<file path="src/rtl/cmd_receiver_if.sv">
// Command bus between a strobe-driven command source and cmd_receiver.
// Latency: none (wires only).
// Backpressure: none; strobes are level-qualified and readback never stalls.
interface cmd_receiver_if;
    logic [7:0]  addr_in;
    logic [7:0]  data_in;
    logic        sw_in;
    logic [31:0] data32_in;
    logic        sw32_in;
    logic [7:0]  rd_addr;
    logic        rd_req;
    logic        wr_pulse;
    logic [7:0]  wr_addr;
    logic [7:0]  wr_data;
    logic        wr32_pulse;
    logic [31:0] wr32_data;
    logic [7:0]  rd_data;
    logic        rd_valid;
    logic        err_short;
    logic        err_range;
    logic        busy;

    modport master (
        output addr_in, data_in, sw_in, data32_in, sw32_in, rd_addr, rd_req,
        input  wr_pulse, wr_addr, wr_data, wr32_pulse, wr32_data,
               rd_data, rd_valid, err_short, err_range, busy
    );

    modport slave (
        input  addr_in, data_in, sw_in, data32_in, sw32_in, rd_addr, rd_req,
        output wr_pulse, wr_addr, wr_data, wr32_pulse, wr32_data,
               rd_data, rd_valid, err_short, err_range, busy
    );
endinterface

</file>
<file path="src/rtl/cmd_receiver.sv">
// Qualifies stretched write strobes (QUAL high samples) and commits to an NREG x 8 register file; 32-bit path under CMD_RECEIVER_DATA32_EN.
// Latency: commit pulse QUAL cycles after the first high strobe sample; readback one cycle after rd_req.
// Backpressure: none; a held strobe commits once and the FSM waits in HOLD until strobes drop.
module cmd_receiver #(
    parameter int NREG = 16,
    parameter int QUAL = 4
) (
    input  logic           clk,
    input  logic           reset,
    cmd_receiver_if.slave  bus
);

    localparam logic [7:0] QUAL_W = 8'(QUAL);

    typedef enum logic [2:0] {
        IDLE     = 3'd0,
        QUAL8    = 3'd1,
`ifdef CMD_RECEIVER_DATA32_EN
        QUAL32   = 3'd2,
        COMMIT32 = 3'd4,
`endif
        COMMIT8  = 3'd3,
        HOLD     = 3'd5
    } state_e;

    state_e      state_q, state_d;
    logic [7:0]  count_q, count_d;
    logic        sw_q, sw_d;
    logic [7:0]  cap_addr_q, cap_addr_d;
    logic [7:0]  cap_data_q, cap_data_d;
    logic [7:0]  reg_q [NREG];
    logic [7:0]  reg_d [NREG];
    logic        wr_pulse_q, wr_pulse_d;
    logic [7:0]  wr_addr_q, wr_addr_d;
    logic [7:0]  wr_data_q, wr_data_d;
    logic [7:0]  rd_data_q, rd_data_d;
    logic        rd_valid_q, rd_valid_d;
    logic        err_short_q, err_short_d;
    logic        err_range_q, err_range_d;
    logic        hit;
    logic        sw_rise;
    logic        strobes_low;

`ifdef CMD_RECEIVER_DATA32_EN
    logic        sw32_q, sw32_d;
    logic [31:0] cap32_q, cap32_d;
    logic        wr32_pulse_q, wr32_pulse_d;
    logic [31:0] wr32_data_q, wr32_data_d;
    logic        sw32_rise;

    assign sw32_rise   = bus.sw32_in & ~sw32_q;
    assign strobes_low = ~bus.sw_in & ~bus.sw32_in;
`else
    logic unused_data32;

    assign unused_data32 = ^{bus.sw32_in, bus.data32_in};
    assign strobes_low   = ~bus.sw_in;
`endif

    assign sw_rise = bus.sw_in & ~sw_q;

    // Next-state, register-file update and output-pulse generation.
    always_comb begin
        state_d     = state_q;
        count_d     = count_q;
        sw_d        = bus.sw_in;
        cap_addr_d  = cap_addr_q;
        cap_data_d  = cap_data_q;
        reg_d       = reg_q;
        wr_pulse_d  = 1'b0;
        wr_addr_d   = wr_addr_q;
        wr_data_d   = wr_data_q;
        err_short_d = 1'b0;
        err_range_d = 1'b0;
        hit         = 1'b0;
`ifdef CMD_RECEIVER_DATA32_EN
        sw32_d       = bus.sw32_in;
        cap32_d      = cap32_q;
        wr32_pulse_d = 1'b0;
        wr32_data_d  = wr32_data_q;
`endif
        case (state_q)
            IDLE: begin
                // 8-bit strobe wins when both rise together.
                if (sw_rise) begin
                    count_d    = 8'd1;
                    cap_addr_d = bus.addr_in;
                    cap_data_d = bus.data_in;
                    state_d    = (QUAL_W == 8'd1) ? COMMIT8 : QUAL8;
                end
`ifdef CMD_RECEIVER_DATA32_EN
                else if (sw32_rise) begin
                    count_d = 8'd1;
                    cap32_d = bus.data32_in;
                    state_d = (QUAL_W == 8'd1) ? COMMIT32 : QUAL32;
                end
`endif
            end
            QUAL8: begin
                // Recapturing every high cycle leaves the qualifying cycle's value.
                if (bus.sw_in) begin
                    count_d    = count_q + 8'd1;
                    cap_addr_d = bus.addr_in;
                    cap_data_d = bus.data_in;
                    if (count_q + 8'd1 == QUAL_W) state_d = COMMIT8;
                end else begin
                    err_short_d = 1'b1;
                    count_d     = 8'd0;
                    state_d     = IDLE;
                end
            end
            COMMIT8: begin
                for (int i = 0; i < NREG; i++) begin
                    if (cap_addr_q == 8'(i)) begin
                        hit      = 1'b1;
                        reg_d[i] = cap_data_q;
                    end
                end
                if (hit) begin
                    wr_pulse_d = 1'b1;
                    wr_addr_d  = cap_addr_q;
                    wr_data_d  = cap_data_q;
                end else begin
                    err_range_d = 1'b1;
                end
                count_d = 8'd0;
                state_d = HOLD;
            end
`ifdef CMD_RECEIVER_DATA32_EN
            QUAL32: begin
                if (bus.sw32_in) begin
                    count_d = count_q + 8'd1;
                    cap32_d = bus.data32_in;
                    if (count_q + 8'd1 == QUAL_W) state_d = COMMIT32;
                end else begin
                    err_short_d = 1'b1;
                    count_d     = 8'd0;
                    state_d     = IDLE;
                end
            end
            COMMIT32: begin
                wr32_pulse_d = 1'b1;
                wr32_data_d  = cap32_q;
                count_d      = 8'd0;
                state_d      = HOLD;
            end
`endif
            HOLD: begin
                if (strobes_low) state_d = IDLE;
            end
            default: begin
                count_d = 8'd0;
                state_d = IDLE;
            end
        endcase
    end

    // Readback path: reads the pre-commit contents, independent of FSM state.
    always_comb begin
        rd_valid_d = bus.rd_req;
        rd_data_d  = rd_data_q;
        if (bus.rd_req) begin
            rd_data_d = 8'h00;
            for (int i = 0; i < NREG; i++) begin
                if (bus.rd_addr == 8'(i)) rd_data_d = reg_q[i];
            end
        end
    end

    // State and datapath registers with synchronous active-low reset.
    always_ff @(posedge clk) begin
        if (!reset) begin
            state_q     <= IDLE;
            count_q     <= 8'd0;
            sw_q        <= 1'b0;
            cap_addr_q  <= 8'h00;
            cap_data_q  <= 8'h00;
            reg_q       <= '{default: 8'h00};
            wr_pulse_q  <= 1'b0;
            wr_addr_q   <= 8'h00;
            wr_data_q   <= 8'h00;
            rd_data_q   <= 8'h00;
            rd_valid_q  <= 1'b0;
            err_short_q <= 1'b0;
            err_range_q <= 1'b0;
`ifdef CMD_RECEIVER_DATA32_EN
            sw32_q       <= 1'b0;
            cap32_q      <= 32'h0;
            wr32_pulse_q <= 1'b0;
            wr32_data_q  <= 32'h0;
`endif
        end else begin
            state_q     <= state_d;
            count_q     <= count_d;
            sw_q        <= sw_d;
            cap_addr_q  <= cap_addr_d;
            cap_data_q  <= cap_data_d;
            reg_q       <= reg_d;
            wr_pulse_q  <= wr_pulse_d;
            wr_addr_q   <= wr_addr_d;
            wr_data_q   <= wr_data_d;
            rd_data_q   <= rd_data_d;
            rd_valid_q  <= rd_valid_d;
            err_short_q <= err_short_d;
            err_range_q <= err_range_d;
`ifdef CMD_RECEIVER_DATA32_EN
            sw32_q       <= sw32_d;
            cap32_q      <= cap32_d;
            wr32_pulse_q <= wr32_pulse_d;
            wr32_data_q  <= wr32_data_d;
`endif
        end
    end

    assign bus.wr_pulse  = wr_pulse_q;
    assign bus.wr_addr   = wr_addr_q;
    assign bus.wr_data   = wr_data_q;
    assign bus.rd_data   = rd_data_q;
    assign bus.rd_valid  = rd_valid_q;
    assign bus.err_short = err_short_q;
    assign bus.err_range = err_range_q;
    assign bus.busy      = (state_q != IDLE);
`ifdef CMD_RECEIVER_DATA32_EN
    assign bus.wr32_pulse = wr32_pulse_q;
    assign bus.wr32_data  = wr32_data_q;
`else
    assign bus.wr32_pulse = 1'b0;
    assign bus.wr32_data  = 32'h0;
`endif

endmodule

</file>
<file path="src/flat_wrapper.sv">
// flat-port wrapper written by rule: the top's interface ports become plain ports
module cmd_receiver_flat 
#(
    parameter int NREG = 16,
    parameter int QUAL = 4
)
  (clk, reset, bus_addr_in, bus_data_in, bus_sw_in, bus_data32_in, bus_sw32_in, bus_rd_addr, bus_rd_req, bus_wr_pulse, bus_wr_addr, bus_wr_data, bus_wr32_pulse, bus_wr32_data, bus_rd_data, bus_rd_valid, bus_err_short, bus_err_range, bus_busy);
  cmd_receiver_if bus_i ();
  input  logic clk;
  input  logic reset;
  input wire logic [$bits(bus_i.addr_in)-1:0] bus_addr_in;
  input wire logic [$bits(bus_i.data_in)-1:0] bus_data_in;
  input wire logic [$bits(bus_i.sw_in)-1:0] bus_sw_in;
  input wire logic [$bits(bus_i.data32_in)-1:0] bus_data32_in;
  input wire logic [$bits(bus_i.sw32_in)-1:0] bus_sw32_in;
  input wire logic [$bits(bus_i.rd_addr)-1:0] bus_rd_addr;
  input wire logic [$bits(bus_i.rd_req)-1:0] bus_rd_req;
  output wire logic [$bits(bus_i.wr_pulse)-1:0] bus_wr_pulse;
  output wire logic [$bits(bus_i.wr_addr)-1:0] bus_wr_addr;
  output wire logic [$bits(bus_i.wr_data)-1:0] bus_wr_data;
  output wire logic [$bits(bus_i.wr32_pulse)-1:0] bus_wr32_pulse;
  output wire logic [$bits(bus_i.wr32_data)-1:0] bus_wr32_data;
  output wire logic [$bits(bus_i.rd_data)-1:0] bus_rd_data;
  output wire logic [$bits(bus_i.rd_valid)-1:0] bus_rd_valid;
  output wire logic [$bits(bus_i.err_short)-1:0] bus_err_short;
  output wire logic [$bits(bus_i.err_range)-1:0] bus_err_range;
  output wire logic [$bits(bus_i.busy)-1:0] bus_busy;
  assign bus_i.addr_in = bus_addr_in;
  assign bus_i.data_in = bus_data_in;
  assign bus_i.sw_in = bus_sw_in;
  assign bus_i.data32_in = bus_data32_in;
  assign bus_i.sw32_in = bus_sw32_in;
  assign bus_i.rd_addr = bus_rd_addr;
  assign bus_i.rd_req = bus_rd_req;
  assign bus_wr_pulse = bus_i.wr_pulse;
  assign bus_wr_addr = bus_i.wr_addr;
  assign bus_wr_data = bus_i.wr_data;
  assign bus_wr32_pulse = bus_i.wr32_pulse;
  assign bus_wr32_data = bus_i.wr32_data;
  assign bus_rd_data = bus_i.rd_data;
  assign bus_rd_valid = bus_i.rd_valid;
  assign bus_err_short = bus_i.err_short;
  assign bus_err_range = bus_i.err_range;
  assign bus_busy = bus_i.busy;
  cmd_receiver #(.NREG(NREG), .QUAL(QUAL)) u_core (.clk(clk), .reset(reset), .bus(bus_i));
endmodule
</file>
<file path="config.mk">
export PLATFORM = ihp-sg13g2
export DESIGN_NAME = cmd_receiver_flat
export DESIGN_NICKNAME = d
export VERILOG_FILES = /design/src/rtl/cmd_receiver_if.sv /design/src/rtl/cmd_receiver.sv /design/src/flat_wrapper.sv
export SDC_FILE = /design/constraint.sdc
export NUM_CORES = 1
export LEC_CHECK = 0
export BUFFER_PORTS_ARGS = -buffer_cell sg13g2_buf_2
export CELL_PAD_IN_SITES_DETAIL_PLACEMENT = 0
export CELL_PAD_IN_SITES_GLOBAL_PLACEMENT = 1
export CORE_MARGIN = 22
export CORE_UTILIZATION = 42
export CTS_BUF_LIST = sg13g2_buf_2
export CTS_CLUSTER_DIAMETER = 80
export CTS_CLUSTER_SIZE = 4
export DETAILED_ROUTE_END_ITERATION = 12
export GPL_TIMING_DRIVEN = 0
export PLACE_DENSITY_LB_ADDON = 0.08
export SYNTH_ARGS = -nofsm -noshare
export SYNTH_HDL_FRONTEND = slang
export SYNTH_SLANG_ARGS = --single-unit
</file>
<file path="constraint.sdc">
create_clock -name clk -period 4 [get_ports clk]
set_clock_uncertainty 0.1 [all_clocks]
set_input_delay 0.4 -clock clk [delete_from_list [all_inputs] [get_ports clk]]
set_output_delay 0.4 -clock clk [all_outputs]
set_load 0.01 [all_outputs]
</file>
<file path="ihp-sg13g2_excerpts/config.mk">
# From ihp-sg13g2/config.mk (excerpt)
# A value set with ?= is a default, which the design's own settings replace.
export DONT_USE_CELLS += \
sg13g2_lgcp_1 \
sg13g2_sighold \
sg13g2_slgcp_1 \
sg13g2_dfrbp_2
export MIN_ROUTING_LAYER    ?= Metal2
export MAX_ROUTING_LAYER    ?= Metal5
</file>
<file path="ihp-sg13g2_excerpts/tech.lef">
# From ihp-sg13g2/lef/sg13g2_tech.lef (excerpt)
LAYER Metal2
  TYPE ROUTING ;
  DIRECTION VERTICAL ;
  PITCH 0.48 ;
  WIDTH 0.20 ;
END Metal2
LAYER Metal3
  TYPE ROUTING ;
  DIRECTION HORIZONTAL ;
  PITCH 0.42 ;
  WIDTH 0.20 ;
END Metal3
LAYER Metal4
  TYPE ROUTING ;
  DIRECTION VERTICAL ;
  PITCH 0.48 ;
  WIDTH 0.20 ;
END Metal4
LAYER Metal5
  TYPE ROUTING ;
  DIRECTION HORIZONTAL ;
  PITCH 0.42 ;
  WIDTH 0.20 ;
END Metal5
# From ihp-sg13g2/lef/sg13g2_stdcell.lef (excerpt)
SITE CoreSite
  CLASS CORE ;
  SIZE 0.48 BY 3.78 ;
END CoreSite
</file>
<file path="ihp-sg13g2_excerpts/setRC.tcl">
# From ihp-sg13g2/setRC.tcl (excerpt)
# Resistance in kohm and capacitance in pF, per um of wire. Final timing uses extracted values instead.
set_layer_rc -layer Metal2 -resistance 2.53519E-03 -capacitance 1.69121E-04
set_layer_rc -layer Metal3 -resistance 1.54329E-03 -capacitance 1.82832E-04
set_layer_rc -layer Metal4 -resistance 6.31424E-04 -capacitance 1.66454E-04
set_layer_rc -layer Metal5 -resistance 6.84051E-04 -capacitance 8.57431E-05
set_wire_rc -signal -resistance 2.07259E-03 -capacitance 1.73072E-04
set_wire_rc -clock -resistance 2.48603E-03 -capacitance 1.44812E-04
</file>
<file path="ihp-sg13g2_excerpts/cells.lib">
/* An excerpt, not the whole library; the values are those that the flow read. Cells: for some kinds
   of gate, the type with the most instances after synthesis of the first run. Some cells of the
   worst setup path after layout of the first run are included. Some of that path's arcs have their
   delay table, with only the index points near the path's slews and loads. Everything else is left
   out. */
/* ihp-sg13g2/lib/sg13g2_stdcell_typ_1p20V_25C.lib */
library (sg13g2_stdcell_typ_1p20V_25C) {
  delay_model : table_lookup;
  capacitive_load_unit (1,pf);
  leakage_power_unit : "1pW";
  time_unit : "1ns";
  voltage_unit : "1V";
  nom_temperature : 25;
  nom_voltage : 1.2;
  operating_conditions (sg13g2_stdcell_typ_1p20V_25C) {
    process : 1;
    temperature : 25;
    voltage : 1.2;
  }
  lu_table_template (TIMING_DELAY_7x7ds1) {
    variable_1 : input_net_transition;
    variable_2 : total_output_net_capacitance;
  }
  cell (sg13g2_a21oi_1) {
    area : 9.072;
    cell_leakage_power : 114.477;
    pin (Y) {
      direction : "output";
      function : "!((A1*A2)+B1)";
      timing () {
        related_pin : "A1";
        timing_sense : negative_unate;
        timing_type : combinational;
        cell_fall (TIMING_DELAY_7x7ds1) {
          index_1 ("0.0186, 0.0966");
          index_2 ("0.001, 0.0234, 0.039");
          values ( \
            "0.0394872, 0.134277, 0.198303", \
            "0.0686326, 0.176287, 0.240891" \
          );
        }
      }
    }
    pin (A1) {
      direction : "input";
      capacitance : 0.00301392;
    }
    pin (A2) {
      direction : "input";
      capacitance : 0.00304949;
    }
    pin (B1) {
      direction : "input";
      capacitance : 0.00287829;
    }
  }
  cell (sg13g2_buf_4) {
    area : 14.5152;
    pin (X) {
      direction : "output";
      function : "A";
      timing () {
        related_pin : "A";
        timing_sense : positive_unate;
        timing_type : combinational;
        cell_fall (TIMING_DELAY_7x7ds1) {
          index_1 ("0.0186, 0.0966, 0.174");
          index_2 ("0.001, 0.0936, 0.156");
          values ( \
            "0.0624446, 0.126646, 0.162059", \
            "0.0998451, 0.165055, 0.200625", \
            "0.124525, 0.191821, 0.227359" \
          );
        }
      }
    }
    pin (A) {
      direction : "input";
      capacitance : 0.00370215;
    }
  }
  cell (sg13g2_buf_8) {
    area : 23.5872;
    pin (X) {
      direction : "output";
      function : "A";
      timing () {
        related_pin : "A";
        timing_sense : positive_unate;
        timing_type : combinational;
        cell_rise (TIMING_DELAY_7x7ds1) {
          index_1 ("0.3294, 0.6408, 1.263");
          index_2 ("0.001, 0.1872");
          values ( \
            "0.153844, 0.234287", \
            "0.202884, 0.292883", \
            "0.269509, 0.377137" \
          );
        }
      }
    }
    pin (A) {
      direction : "input";
      capacitance : 0.00856578;
    }
  }
  cell (sg13g2_dfrbpq_1) {
    area : 48.9888;
    cell_leakage_power : 510.516;
    pin (Q) {
      direction : "output";
      function : "IQ";
      timing () {
        related_pin : "CLK";
        timing_sense : non_unate;
        timing_type : rising_edge;
        cell_fall (TIMING_DELAY_7x7ds1) {
          index_1 ("0.0186, 0.0966, 0.174");
          index_2 ("0.001, 0.0234, 0.039");
          values ( \
            "0.154285, 0.209118, 0.243731", \
            "0.191894, 0.246853, 0.281603", \
            "0.217177, 0.272107, 0.306819" \
          );
        }
      }
    }
    pin (CLK) {
      direction : "input";
      capacitance : 0.00276968;
    }
    pin (D) {
      direction : "input";
      capacitance : 0.00141962;
    }
    pin (RESET_B) {
      direction : "input";
      capacitance : 0.00508666;
    }
    ff (IQ,IQN) {
      clear : "RESET_B'";
      clocked_on : "CLK";
      next_state : "D";
    }
  }
  cell (sg13g2_nand2b_1) {
    area : 9.072;
    cell_leakage_power : 128.618;
    pin (Y) {
      direction : "output";
      function : "!(!A_N*B)";
      timing () {
        related_pin : "A_N";
        timing_sense : positive_unate;
        timing_type : combinational;
        cell_rise (TIMING_DELAY_7x7ds1) {
          index_1 ("0.0966, 0.174, 0.3294, 0.6408");
          index_2 ("0.001, 0.0234, 0.039");
          values ( \
            "0.0854411, 0.151485, 0.195193", \
            "0.106475, 0.173123, 0.216762", \
            "0.136113, 0.205001, 0.248552", \
            "0.176159, 0.251246, 0.294552" \
          );
        }
      }
    }
    pin (A_N) {
      direction : "input";
      capacitance : 0.00224218;
    }
    pin (B) {
      direction : "input";
      capacitance : 0.00302537;
    }
  }
  cell (sg13g2_nand3_1) {
    area : 9.072;
    pin (Y) {
      direction : "output";
      function : "!(A*B*C)";
      timing () {
        related_pin : "C";
        timing_sense : negative_unate;
        timing_type : combinational;
        cell_fall (TIMING_DELAY_7x7ds1) {
          index_1 ("0.0186, 0.0966, 0.174");
          index_2 ("0.001, 0.0234");
          values ( \
            "0.0571511, 0.192513", \
            "0.0828929, 0.223763", \
            "0.099889, 0.250183" \
          );
        }
      }
    }
    pin (A) {
      direction : "input";
      capacitance : 0.00287977;
    }
    pin (B) {
      direction : "input";
      capacitance : 0.00300949;
    }
    pin (C) {
      direction : "input";
      capacitance : 0.00297917;
    }
  }
  cell (sg13g2_nor3_2) {
    area : 16.3296;
    pin (Y) {
      direction : "output";
      function : "!(A+B+C)";
      timing () {
        related_pin : "A";
        timing_sense : negative_unate;
        timing_type : combinational;
        cell_rise (TIMING_DELAY_7x7ds1) {
          index_1 ("0.0966, 0.174");
          index_2 ("0.001, 0.0468, 0.078");
          values ( \
            "0.0948904, 0.301871, 0.439684", \
            "0.109775, 0.323608, 0.461461" \
          );
        }
      }
    }
    pin (A) {
      direction : "input";
      capacitance : 0.00575969;
    }
    pin (B) {
      direction : "input";
      capacitance : 0.0057518;
    }
    pin (C) {
      direction : "input";
      capacitance : 0.00557185;
    }
  }
}
</file>
## Use of the excerpt's cells after synthesis of the first run

Instances and area:

| cell type | number | area (um^2) |
|---|---|---|
| dfrbpq_1 | 184 | 9013.9 |
| nand2b_1 | 112 | 1016.1 |
| a21oi_1 | 108 | 979.8 |
| nand3_1 | 19 | 172.4 |
| buf_8 | 11 | 259.5 |
| nor3_2 | 9 | 147.0 |
| buf_4 | 2 | 29.0 |
| other types (30) | 612 | 6463.8 |
| total | 1057 | 18081.4 |

## Worst setup path after layout of the first run, arc by arc

Extracted parasitics: loads include the wires, and delays are computed at the effective capacitance, not at the whole load.

| launch | value |
|---|---|
| kind | reg2reg |
| launch clock arrival | 0.4446 ns |

Arcs:

| cell type | timing arc | edges | input wire delay (ns) | input transition (ns) | load (pF) | arc delay (ns) |
|---|---|---|---|---|---|---|
| dfrbpq_1 | CLK->Q | rise->fall | 0.0000 | 0.0688 | 0.0043 | 0.1865 |
| buf_4 | A->X | fall->fall | 0.0000 | 0.0232 | 0.0141 | 0.0736 |
| buf_1 | A->X | fall->fall | 0.0002 | 0.0255 | 0.0336 | 0.1336 |
| nor2b_2 | A->Y | fall->rise | 0.0002 | 0.1095 | 0.0144 | 0.0981 |
| nand3_1 | C->Y | rise->fall | 0.0001 | 0.0869 | 0.0049 | 0.1039 |
| buf_4 | A->X | fall->fall | 0.0000 | 0.0854 | 0.0661 | 0.1393 |
| buf_16 | A->X | fall->fall | 0.0014 | 0.0656 | 0.0192 | 0.0887 |
| buf_1 | A->X | fall->fall | 0.0002 | 0.0212 | 0.0458 | 0.1586 |
| nor3_2 | A->Y | fall->rise | 0.0006 | 0.1461 | 0.0704 | 0.4179 |
| buf_8 | A->X | rise->rise | 0.0046 | 0.4626 | 0.0261 | 0.1862 |
| buf_1 | A->X | rise->rise | 0.0002 | 0.0452 | 0.0709 | 0.2573 |
| nand2b_1 | A_N->Y | rise->rise | 0.0007 | 0.2922 | 0.0034 | 0.1362 |
| a21oi_1 | A1->Y | rise->fall | 0.0000 | 0.0362 | 0.0032 | 0.0555 |

| at the end point | value |
|---|---|
| arrival time | 2.4883 ns |
| required time | 4.2223 ns |
| path slack | 1.7340 ns |

==> summary.md, run 1 <==
| Metric | Value |
|---|---|
| Status | complete, but fails checks |
| Violated checks | fanout limit |
| Mux contribution to synthesized area | 0.06753 |
| Cell area after layout | 21160 sq um |
| Leak | 1390 nW |
| Num CTS Buffers | 49 |
| Total Neg Setup Slack | 0 ns |
| Top FF cell, synth | dfrbpq_1 |
| Largest net degree at the start of global routing | 17 |
| Final core area utilization | 0.4999 |
| TritonRoute pass-1 iters | 5 |
| Compound-Gate Fraction of Synth Area | 0.1247 |
| Number of inserted diodes | 0 |
| Clock latency on the worst-skew pair | 0.47 ns |
| WL/cell | 32.02 microns |
| Area after DPL | 20670 sq um |
| Worst slew pin tran | 0.5551 ns |
| WP data required | 4.22 ns |
| Sequential fraction of the synthesis area | 0.4985 |
| Commonest cells after routing, fill and taps aside | dfrbpq_1, tiehi, buf_1 |
| DIE AREA | 63250 sq um |
| Mapped cell area | 18080 sq um |
| Clock-pin transition on the worst setup and hold timing paths | 0.07 ns |
| Netlist cell types | 37 |
| Gpl congestion | 0.5299 |
| Clock sinks | 184 |
| Power, Total | 3.413 mW |
| Fin. Hold Viols | 0 |
| Final count of pins violating max slew | 0 |
| PnR worst setup slack | 1.734 ns |
| Xor and xnor area share after synthesis | 0.0008028 |
| Critical Path AT | 2.49 ns |
| Overall Global Routing Usage | 0.09804 |
| Main combinational cell family by area after synthesis | simple AND/OR/NAND/NOR gates |
| Synth Instances | 1057 |
| CTS tree | built |
| Maximum fanout along the worst path | 8 |
| Number of core rows | 54 |
| Chip Width | 251.5 microns |
| CORE AREA | 42330 sq um |
| # hold bufs at CTS | 0 |
| Hold WS | 0.1021 ns |
| Min-delay worst type | input port to flop |
| Number of global-route vias before repair | 8579 |
| Place WS | 1.651 ns |
| Element type at the critical path end | flop |
| Antenna viol nets, final | 0 |
| Gr ovfl total | 0 |
| Final cell count without fillers | 1458 |
| Final Critical Period | 2.266 ns |
| Starting Density | 0.4272 |
| Rel. slew slack | 0.7786 |
| Routed wire length | 46.69 mm |
| Post-synthesis simple-gate area fraction | 0.2381 |
| Area delta synth->final | 17.02% |
| CTS Buffer Depth | 3 |
| Post-CTS Resized | 0 |
| # Taps | 0 |
| Postcts setup bufs | 0 |
| Max-cap violations | 0 |
| FF-to-FF path depth | 12 |
| Nets | 1513 |
| DP Cell Count | 1401 |
| Period utilization | 0.5665 |
| Ys Warns | 1 |
| Max-fanout violation count | 1 |
| WS Path Type | flop to flop |
| Pwr Density | 161.3 nW/um^2 |
| VDD IR max | 2553 uV |
| Post-Syn Area per Cell | 17.11 sq um |
| Layout cell share with drive strength beyond 1 | 0.1811 |
| First-pass GRT wire length | 66.72 mm |
| RSZ-0062 raised after global routing | no |
| # IOs | 123 |
| Vias | 8443 |
| Post-DR vias/cell | 5.791 |
| Port bufs | 51 |
| CTS root buf | buf_2 |
| CTS HTree Levels | 5 |
| Drt drc | 0 |
| FILL cells | 2538 |
| Yosys reg bits | 184 |
| Hold path cells | 3 |
| Vert. Die Dim | 251.5 microns |
| Post-DP HPWL | 37.16 mm |
| DRT iter0 DRCs | 391 |
| Final setup violation count | 0 |
| Worst setup SP type | flop |
| Initial antenna violation count | 0 |
| Max Fclk | 441.3 MHz |
## cells in the mapped netlist, drive strengths merged (3+ instances only)
cell type,instances,area share
a21oi,148,0.086
a221oi,8,0.0064
a22oi,24,0.014
and2,65,0.033
and3,3,0.0021
buf,131,0.067
dfrbpq,184,0.50
inv,9,0.0028
mux2,61,0.061
mux4,3,0.0063
nand2,150,0.076
nand2b,112,0.056
nand3,19,0.0095
nand3b,3,0.0021
nand4,24,0.014
nor2,26,0.010
nor2b,15,0.0077
nor3,15,0.011
nor4,14,0.012
o21ai,35,0.018
## final timing paths
kind	to	slack, ns	from
hold reg to reg	u_core.bus.wr_addr[6]	0.18	u_core.bus.wr_addr[6]
setup / recovery	u_core.reg_q[70]	1.73	u_core.state_q[2]
hold / removal	u_core.cap_addr_q[3]	0.10	bus_addr_in[3]
setup reg to reg	u_core.reg_q[70]	1.73	u_core.state_q[2]
## per-layer routing
metal / part of all wire / vias up / wire (microns) / GRT usage
Metal1: - / 4273 / - / -
Metal2: 0.48 / 3939 / 22190 / 0.2241
Metal3: 0.48 / 223 / 22550 / 0.1709
Metal4: 0.040 / 8 / 1864 / 0.002030
Metal5: 0.0016 / - / 74 / 0.0004979
## report_power, final
group	switching, mW	total, mW	internal [mW]
Clock	0.450	0.701	0.250
Combinational	0.163	0.229	0.0660
Sequential	0.00410	2.48	2.48
Total	0.617	3.41	2.80
## state kept, by name, summed over array words and instances, names as in the netlist
signal                flops
u_core.state_q            3
u_core.cap_addr_q         8
u_core.bus.rd_valid       1
u_core.bus.err_range      1
u_core.bus.wr_data        8
u_core.cap_data_q         8
u_core.count_q            8
u_core.bus.wr_addr        8
u_core.bus.wr_pulse       1
u_core.bus.rd_data        8
u_core.bus.err_short      1
u_core.sw_q               1
u_core.reg_q            128
## area by class of cell
cell class / instances / area [sq um] / share of cell area
tie: 217 / 1575 / 0.07443
buffer: 131 / 1207 / 0.05702
clock inverter: 8 / 43.55 / 0.002058
sequential: 184 / 9014 / 0.4260
inverter: 9 / 50.80 / 0.002401
clock buffer: 49 / 444.5 / 0.02101
timing repair buffer: 129 / 1029 / 0.04862
multi-input combinational: 731 / 7796 / 0.3685
## logic make-up after synthesis
family,after synthesis
other,2
AO/OA/AOI/OAI,215
multiplexers,64
flip-flops,184
XOR/XNOR,1
AND/OR/NAND/NOR,451
buffers and inverters,140
## worst max-delay path: stages, from the launching register on
cell	delay, ns
dfrbpq_1	0.19
buf_4	0.07
buf_1	0.13
nor2b_2	0.10
nand3_1	0.10
buf_4	0.14
buf_16	0.09
buf_1	0.16
nor3_2	0.42
buf_8	0.19
buf_1	0.26
nand2b_1	0.14
a21oi_1	0.06
Power figures use the tool's default switching activity.
==> run 2: changes to the inputs <==
==> constraint.sdc (replaced) <==
create_clock -name clk -period 2.1 [get_ports clk]
set_clock_uncertainty 0.1 [all_clocks]
set_input_delay 0.21 -clock clk [delete_from_list [all_inputs] [get_ports clk]]
set_output_delay 0.21 -clock clk [all_outputs]
set_load 0.01 [all_outputs]
==> summary.md, run 2 (synthesized netlist as in run 1, its figures left out) <==
| Metric | Value |
|---|---|
| FILL cells | 2501 (was 2538) |
| Routed wire length | 47.10 mm (was 46.69 mm) |
| Metal3 Wirelength | 22.60 mm (was 22.55 mm) |
| First-pass GRT wire length | 67.22 mm (was 66.72 mm) |
| Port bufs | 51 (unchanged) |
| Nets | 1541 (was 1513) |
| WS Path Type | flop to flop (unchanged) |
| Max Fclk | 508.2 MHz (was 441.3 MHz) |
| Post-DR vias/cell | 5.730 (was 5.791) |
| Final setup violation count | 0 (unchanged) |
| Layout cell share with drive strength beyond 1 | 0.1824 (was 0.1811) |
| Clock share of power | 0.204 (was 0.205) |
| VDD IR max | 4887 uV (was 2553 uV) |
| Gr ovfl total | 0 (unchanged) |
| WP data required | 2.31 ns (was 4.22 ns) |
| Final cell count without fillers | 1486 (was 1458) |
| Power, Total | 6.520 mW (was 3.413 mW) |
| Metal4 WL | 2.119 mm (was 1.864 mm) |
| Wl on Metal2 | 22.28 mm (was 22.19 mm) |
| Commonest cells after routing, fill and taps aside | buf_1, dfrbpq_1, tiehi (was dfrbpq_1, tiehi, buf_1) |
| Gpl congestion | 0.5299 (unchanged) |
| Chip Width | 251.5 microns (unchanged) |
| Worst setup SP type | flop (unchanged) |
| Cell area after layout | 21630 sq um (was 21160 sq um) |
| Vert. Die Dim | 251.5 microns (unchanged) |
| Max-fanout violation count | 1 (unchanged) |
| Antenna viol nets, final | 0 (unchanged) |
| Leak | 1372 nW (was 1390 nW) |
| Max FFs per register | 128 (unchanged) |
| Fin. Hold Viols | 0 (unchanged) |
| Number of inserted diodes | 0 (unchanged) |
| Worst slew pin tran | 0.4341 ns (was 0.5551 ns) |
| Metal3 Usage GRT | 0.1719 (was 0.1709) |
| Sw frac | 0.1805 (was 0.1807) |
| Total Neg Setup Slack | 0 ns (unchanged) |
| Clock-pin transition on the worst setup and hold timing paths | 0.10 ns (was 0.07 ns) |
| Clock latency on the worst-skew pair | 0.47 ns (about the same) |
| Sequential Power Share | 0.726 (was 0.728) |
| P_sw | 1.177 mW (was 0.6168 mW) |
| DIE AREA | 63250 sq um (unchanged) |
| CORE AREA | 42330 sq um (unchanged) |
| Final core area utilization | 0.5109 (was 0.4999) |
| Commonest non-fill, non-tap cell in the layout | buf_1 |
| Biggest register | u_core.reg_q (unchanged) |
| Num CTS Buffers | 49 (unchanged) |
| TritonRoute pass-1 iters | 4 (was 5) |
| Largest net degree at the start of global routing | 17 (unchanged) |
| Violated checks | fanout limit (unchanged) |
| Period utilization | 0.9370 (was 0.5665) |
| CTS Buffer Depth | 3 (unchanged) |
| Metal2 Resource Use GR | 0.2260 (was 0.2241) |
| DRT iter0 DRCs | 409 (was 391) |
| CTS tree | built (unchanged) |
| Initial antenna violation count | 0 (unchanged) |
| Status | complete, but fails checks (unchanged) |
| Drt drc | 0 (unchanged) |
| CTS root buf | buf_2 (unchanged) |
| Rel. slew slack | 0.8269 (was 0.7786) |
| # Taps | 0 (unchanged) |
| Maximum fanout along the worst path | 8 (unchanged) |
| DP Cell Count | 1401 (unchanged) |
| Power Internal | 5.342 mW (was 2.795 mW) |
| Post-DP HPWL | 37.16 mm (unchanged) |
| Vias | 8515 (was 8443) |
| Area delta synth->final | 19.60% (was 17.02%) |
| Final count of pins violating max slew | 0 (unchanged) |
| CTS HTree Levels | 5 (unchanged) |
| Overall Global Routing Usage | 0.09875 (was 0.09804) |
| Starting Density | 0.4272 (unchanged) |
| WL/cell | 31.69 microns (was 32.02 microns) |
| GRT busiest layer | Metal2 (unchanged) |
| Number of core rows | 54 (unchanged) |
| Number of global-route vias before repair | 8640 (was 8579) |
| Pwr Density | 301.5 nW/um^2 (was 161.3 nW/um^2) |
| RSZ-0062 raised after global routing | no (unchanged) |
| Critical Path AT | 2.18 ns (was 2.49 ns) |
| Routing usage on Metal4 | 0.002030 (unchanged) |
| Clock sinks | 184 (unchanged) |
| Min-delay worst type | input port to flop (unchanged) |
| # IOs | 123 (unchanged) |
| Max-cap violations | 0 (unchanged) |
| Element type at the critical path end | flop (unchanged) |
| Final Critical Period | 1.968 ns (was 2.266 ns) |
| Combinational share of power | 0.070 (was 0.067) |
| Area after DPL | 20670 sq um (unchanged) |
-- run 2: per-stage QoR --
step                hold slack [ns]  setup WS [ns]
floorplan                    0.1769         0.7751
global placement             0.1631         0.3031
detailed placement           0.1671        -0.1524
CTS                         0.01592        0.04322
global route                0.02024        0.02922
finish                      0.05798         0.1323
-- run 2: path summary, 6_finish.rpt --
| check | start | to | slack (ns) | cells after the start |
|---|---|---|---|---|
| hold reg to reg | u_core.bus.wr_addr[6] | u_core.bus.wr_addr[6] | 0.18 | 1 |
| hold / removal | bus_rd_req | u_core.bus.rd_data[2] | 0.06 | 4 |
| setup reg to reg | u_core.cap_addr_q[0] | u_core.reg_q[87] | 0.13 | 8 |
| setup / recovery | u_core.cap_addr_q[0] | u_core.reg_q[87] | 0.13 | 8 |
-- run 2: timing repair --
item                                    in CTS  in global routing
setup buffers                                4                  6
hold buffers                                17                  1
gates resized for setup                      0                  1
endpoints found under the hold margin       21                  3
pin swaps                                    2                  5
endpoints found under the setup margin       8                 23
-- run 2: power by group through the flow --
stage / sequential (mW) / combinational, mW / clock (mW)
after detailed placement: 4.83 / 0.426 / 0
after global routing: 4.72 / 0.500 / 1.50
final: 4.73 / 0.457 / 1.33
after CTS: 4.73 / 0.445 / 1.35
after global placement: 4.83 / 0.387 / 0
after floorplan: 4.83 / 0.252 / 0
-- run 2: area by class of cell --
class	instances	area, sq um	share of cell area
multi-input cells	731	7796	0.3605
repair buffers	157	1495	0.06913
inverters	9	50.80	0.002349
clock buffers	49	444.5	0.02056
clock inverters	8	43.55	0.002014
plain buffers	131	1207	0.05579
tie cells	217	1575	0.07283
flip-flops and latches	184	9014	0.4168
-- run 2: metal layers --
layer | share of wire | vias to the layer above
Metal1 | - | 4331
Metal3 | 0.48 | 237
Metal5 | 0.0021 | -
Metal2 | 0.47 | 3937
Metal4 | 0.045 | 10
-- run 2: worst max-delay path, stage by stage, from the launching register on --
cell      delay [ns]
dfrbpq_1        0.19
buf_1           0.08
buf_1           0.20
nand2b_1        0.24
nor3_2          0.41
buf_2           0.20
buf_1           0.23
nand2_1         0.11
a21oi_1         0.07
==> run 3: changes to the inputs <==
--- a/config.mk
+++ b/config.mk
@@ -10,11 +10,10 @@
 export CELL_PAD_IN_SITES_GLOBAL_PLACEMENT = 1
 export CORE_MARGIN = 22
 export CORE_UTILIZATION = 42
-export CTS_BUF_LIST = sg13g2_buf_2
+export CTS_BUF_LIST = sg13g2_buf_16
 export CTS_CLUSTER_DIAMETER = 80
 export CTS_CLUSTER_SIZE = 4
 export DETAILED_ROUTE_END_ITERATION = 12
-export GPL_TIMING_DRIVEN = 0
 export PLACE_DENSITY_LB_ADDON = 0.08
 export SYNTH_ARGS = -nofsm -noshare
 export SYNTH_HDL_FRONTEND = slang
==> summary.md, run 3 (synthesized netlist as in run 1, its figures left out) <==
| Metric | Value |
|---|---|
| Status | complete, but fails checks (unchanged) |
| Violated checks | fanout limit (unchanged) |
| Nets | 1444 (was 1541) |
| Cell area after layout | 22330 sq um (was 21630 sq um) |
| Pwr Density | 443.3 nW/um^2 (was 301.5 nW/um^2) |
| Buf/Inv on CP | 3 (was 4) |
| WL/cell | 28.71 microns (was 31.69 microns) |
| Final count of pins violating max slew | 0 (unchanged) |
| VDD IR max | 6730 uV (was 4887 uV) |
| Chip Width | 251.5 microns (unchanged) |
| Sequential Power Share | 0.487 (was 0.726) |
| Number of global-route vias before repair | 8296 (was 8640) |
| Num CTS Buffers | 49 (unchanged) |
| Clock share of power | 0.477 (was 0.204) |
| Vias | 7782 (was 8515) |
| Biggest register | u_core.reg_q (unchanged) |
| Final Critical Period | 1.717 ns (was 1.968 ns) |
| Hold WS | 0.03839 ns (was 0.05798 ns) |
| Max-fanout violation count | 1 (unchanged) |
| FF+latch area | 9014 sq um (unchanged) |
| Maximum fanout along the worst path | 8 (unchanged) |
| Area delta synth->final | 23.50% (was 19.60%) |
| PnR worst setup slack | 0.3833 ns (was 0.1323 ns) |
| Clock-pin transition on the worst setup and hold timing paths | 0.02 ns (was 0.10 ns) |
| Routed wire length | 39.88 mm (was 47.10 mm) |
| Sw frac | 0.1626 (was 0.1805) |
| Commonest cells after routing, fill and taps aside | dfrbpq_1, tiehi, nand2b_1, buf_1, a21oi_1 (was buf_1, dfrbpq_1, tiehi) |
| # hold bufs at CTS | 0 (was 17) |
| # IOs | 123 (unchanged) |
| Place WS | 0.3519 ns (was -0.1524 ns) |
| WS Path Type | flop to flop (unchanged) |
| Max Fclk | 582.5 MHz (was 508.2 MHz) |
| Combinational share of power | 0.036 (was 0.070) |
| WP data required | 2.16 ns (was 2.31 ns) |
| Critical Path AT | 1.78 ns (was 2.18 ns) |
| Max-cap violations | 0 (unchanged) |
| Postcts setup bufs | 0 (was 4) |
| Min-delay worst type | input port to flop (unchanged) |
| Largest net degree at the start of global routing | 17 (unchanged) |
| Leak | 1373 nW (was 1372 nW) |
| Final cell count without fillers | 1389 (was 1486) |
| First-pass GRT wire length | 59.50 mm (was 67.22 mm) |
| CTS Buffer Depth | 3 (unchanged) |
| Top Family by Delay on Critical Path | simple AND/OR/NAND/NOR gates (unchanged) |
| Worst slew pin tran | 0.4143 ns (was 0.4341 ns) |
| Post-CTS Resized | 0 (unchanged) |
| Drt drc | 0 (unchanged) |
| TritonRoute pass-1 iters | 4 (unchanged) |
| Total Neg Setup Slack | 0 ns (unchanged) |
| Period utilization | 0.8175 (was 0.9370) |
| Final core area utilization | 0.5276 (was 0.5109) |
| Initial antenna violation count | 0 (unchanged) |
| Fin. Hold Viols | 0 (unchanged) |
| Area after DPL | 20070 sq um (was 20670 sq um) |
| CORE AREA | 42330 sq um (unchanged) |
| Crit-path most repeated cell | buf_1 (unchanged) |
| Starting Density | 0.4272 (unchanged) |
| Crit-path max cell delay | 0.36 ns (was 0.41 ns) |
| CTS HTree Levels | 5 (unchanged) |
| RSZ-0062 raised after global routing | no (unchanged) |
| Element type at the critical path end | flop (unchanged) |
| Crit-path slowest cell | nor3_2 (unchanged) |
| # Taps | 0 (unchanged) |
| DRT iter0 DRCs | 355 (was 409) |
| Final setup violation count | 0 (unchanged) |
| DP Cell Count | 1332 (was 1401) |
| Rel. slew slack | 0.8348 (was 0.8269) |
| Clock sinks | 184 (unchanged) |
| Post-DP HPWL | 30.49 mm (was 37.16 mm) |
| Multi-input logic area | 7796 sq um (unchanged) |
| DIE AREA | 63250 sq um (unchanged) |
| Clock latency on the worst-skew pair | 0.29 ns (was 0.47 ns) |
| Overall Global Routing Usage | 0.08511 (was 0.09875) |
| Power, Total | 9.899 mW (was 6.520 mW) |
| Port bufs | 56 (was 51) |
| Max FFs per register | 128 (unchanged) |
| Number of core rows | 54 (unchanged) |
| Gpl congestion | 0.5064 (was 0.5299) |
| CTS root buf | buf_16 (was buf_2) |
| Cell chain of the critical path | nor4_2 > nand3_1 > buf_4 > buf_1 > nor3_2 > buf_1 > nand2_1 > a21oi_1 (was buf_1 > buf_1 > nand2b_1 > nor3_2 > buf_2 > buf_1 > nand2_1 > a21oi_1) |
| Number of inserted diodes | 0 (unchanged) |
| P_sw | 1.610 mW (was 1.177 mW) |
| Antenna viol nets, final | 0 (unchanged) |
| Layout cell share with drive strength beyond 1 | 0.1908 (was 0.1824) |
| Worst setup SP type | flop (unchanged) |
| Gr ovfl total | 0 (unchanged) |
| Post-DR vias/cell | 5.603 (was 5.730) |
| CTS tree | built (unchanged) |
| FILL cells | 2389 (was 2501) |
| Vert. Die Dim | 251.5 microns (unchanged) |
| Power Internal | 8.288 mW (was 5.342 mW) |
-- run 3: changes by cell type in the layout (fill, tap and decap cells not counted), sizes merged --
cell	previous run	this run
buf	319	240
dlygate4sd3	18	0
-- run 3: power groups by stage --
stage	sequential (mW)	clock, mW	combinational, mW
after floorplan	4.83	0	0.252
after global placement	4.86	0	0.349
after detailed placement	4.86	0	0.349
after CTS	4.82	4.76	0.350
after global routing	4.82	4.91	0.399
final	4.82	4.72	0.357
-- run 3: cell type report --
type                       count  share of cell area
clock buffer                  49             0.09953
clock inverter                 8            0.001950
inverter                       9            0.002275
multi-input combinational    731              0.3491
sequential                   184              0.4036
tie                          217             0.07052
timing repair buffer         191             0.07296
-- run 3: worst reg2reg max path, stage by stage, from the launching register on --
cell and delay [ns]:
dfrbpq_1 0.18, nor4_2 0.22, nand3_1 0.12, buf_4 0.13
buf_1 0.17, nor3_2 0.36, buf_1 0.18, nand2_1 0.06
a21oi_1 0.08
-- run 3: path summary, 6_finish.rpt --
path                            slack [ns]                     to                  start  cells after the start
worst min register to register        0.17  u_core.bus.wr_addr[7]  u_core.bus.wr_addr[7]                      1
worst max-delay path                  0.38       u_core.reg_q[55]   u_core.cap_addr_q[4]                      8
worst max register to register        0.38       u_core.reg_q[55]   u_core.cap_addr_q[4]                      8
worst min-delay path                  0.04   u_core.cap_data_q[6]                  reset                      2
-- run 3: layer usage --
layer / wire length [microns] / global-route usage / vias up
Metal5: 0 / 0 / -
Metal4: 878 / 0.0009100 / 0
Metal3: 18680 / 0.1428 / 120
Metal2: 20320 / 0.2030 / 3525
Metal1: - / - / 4137
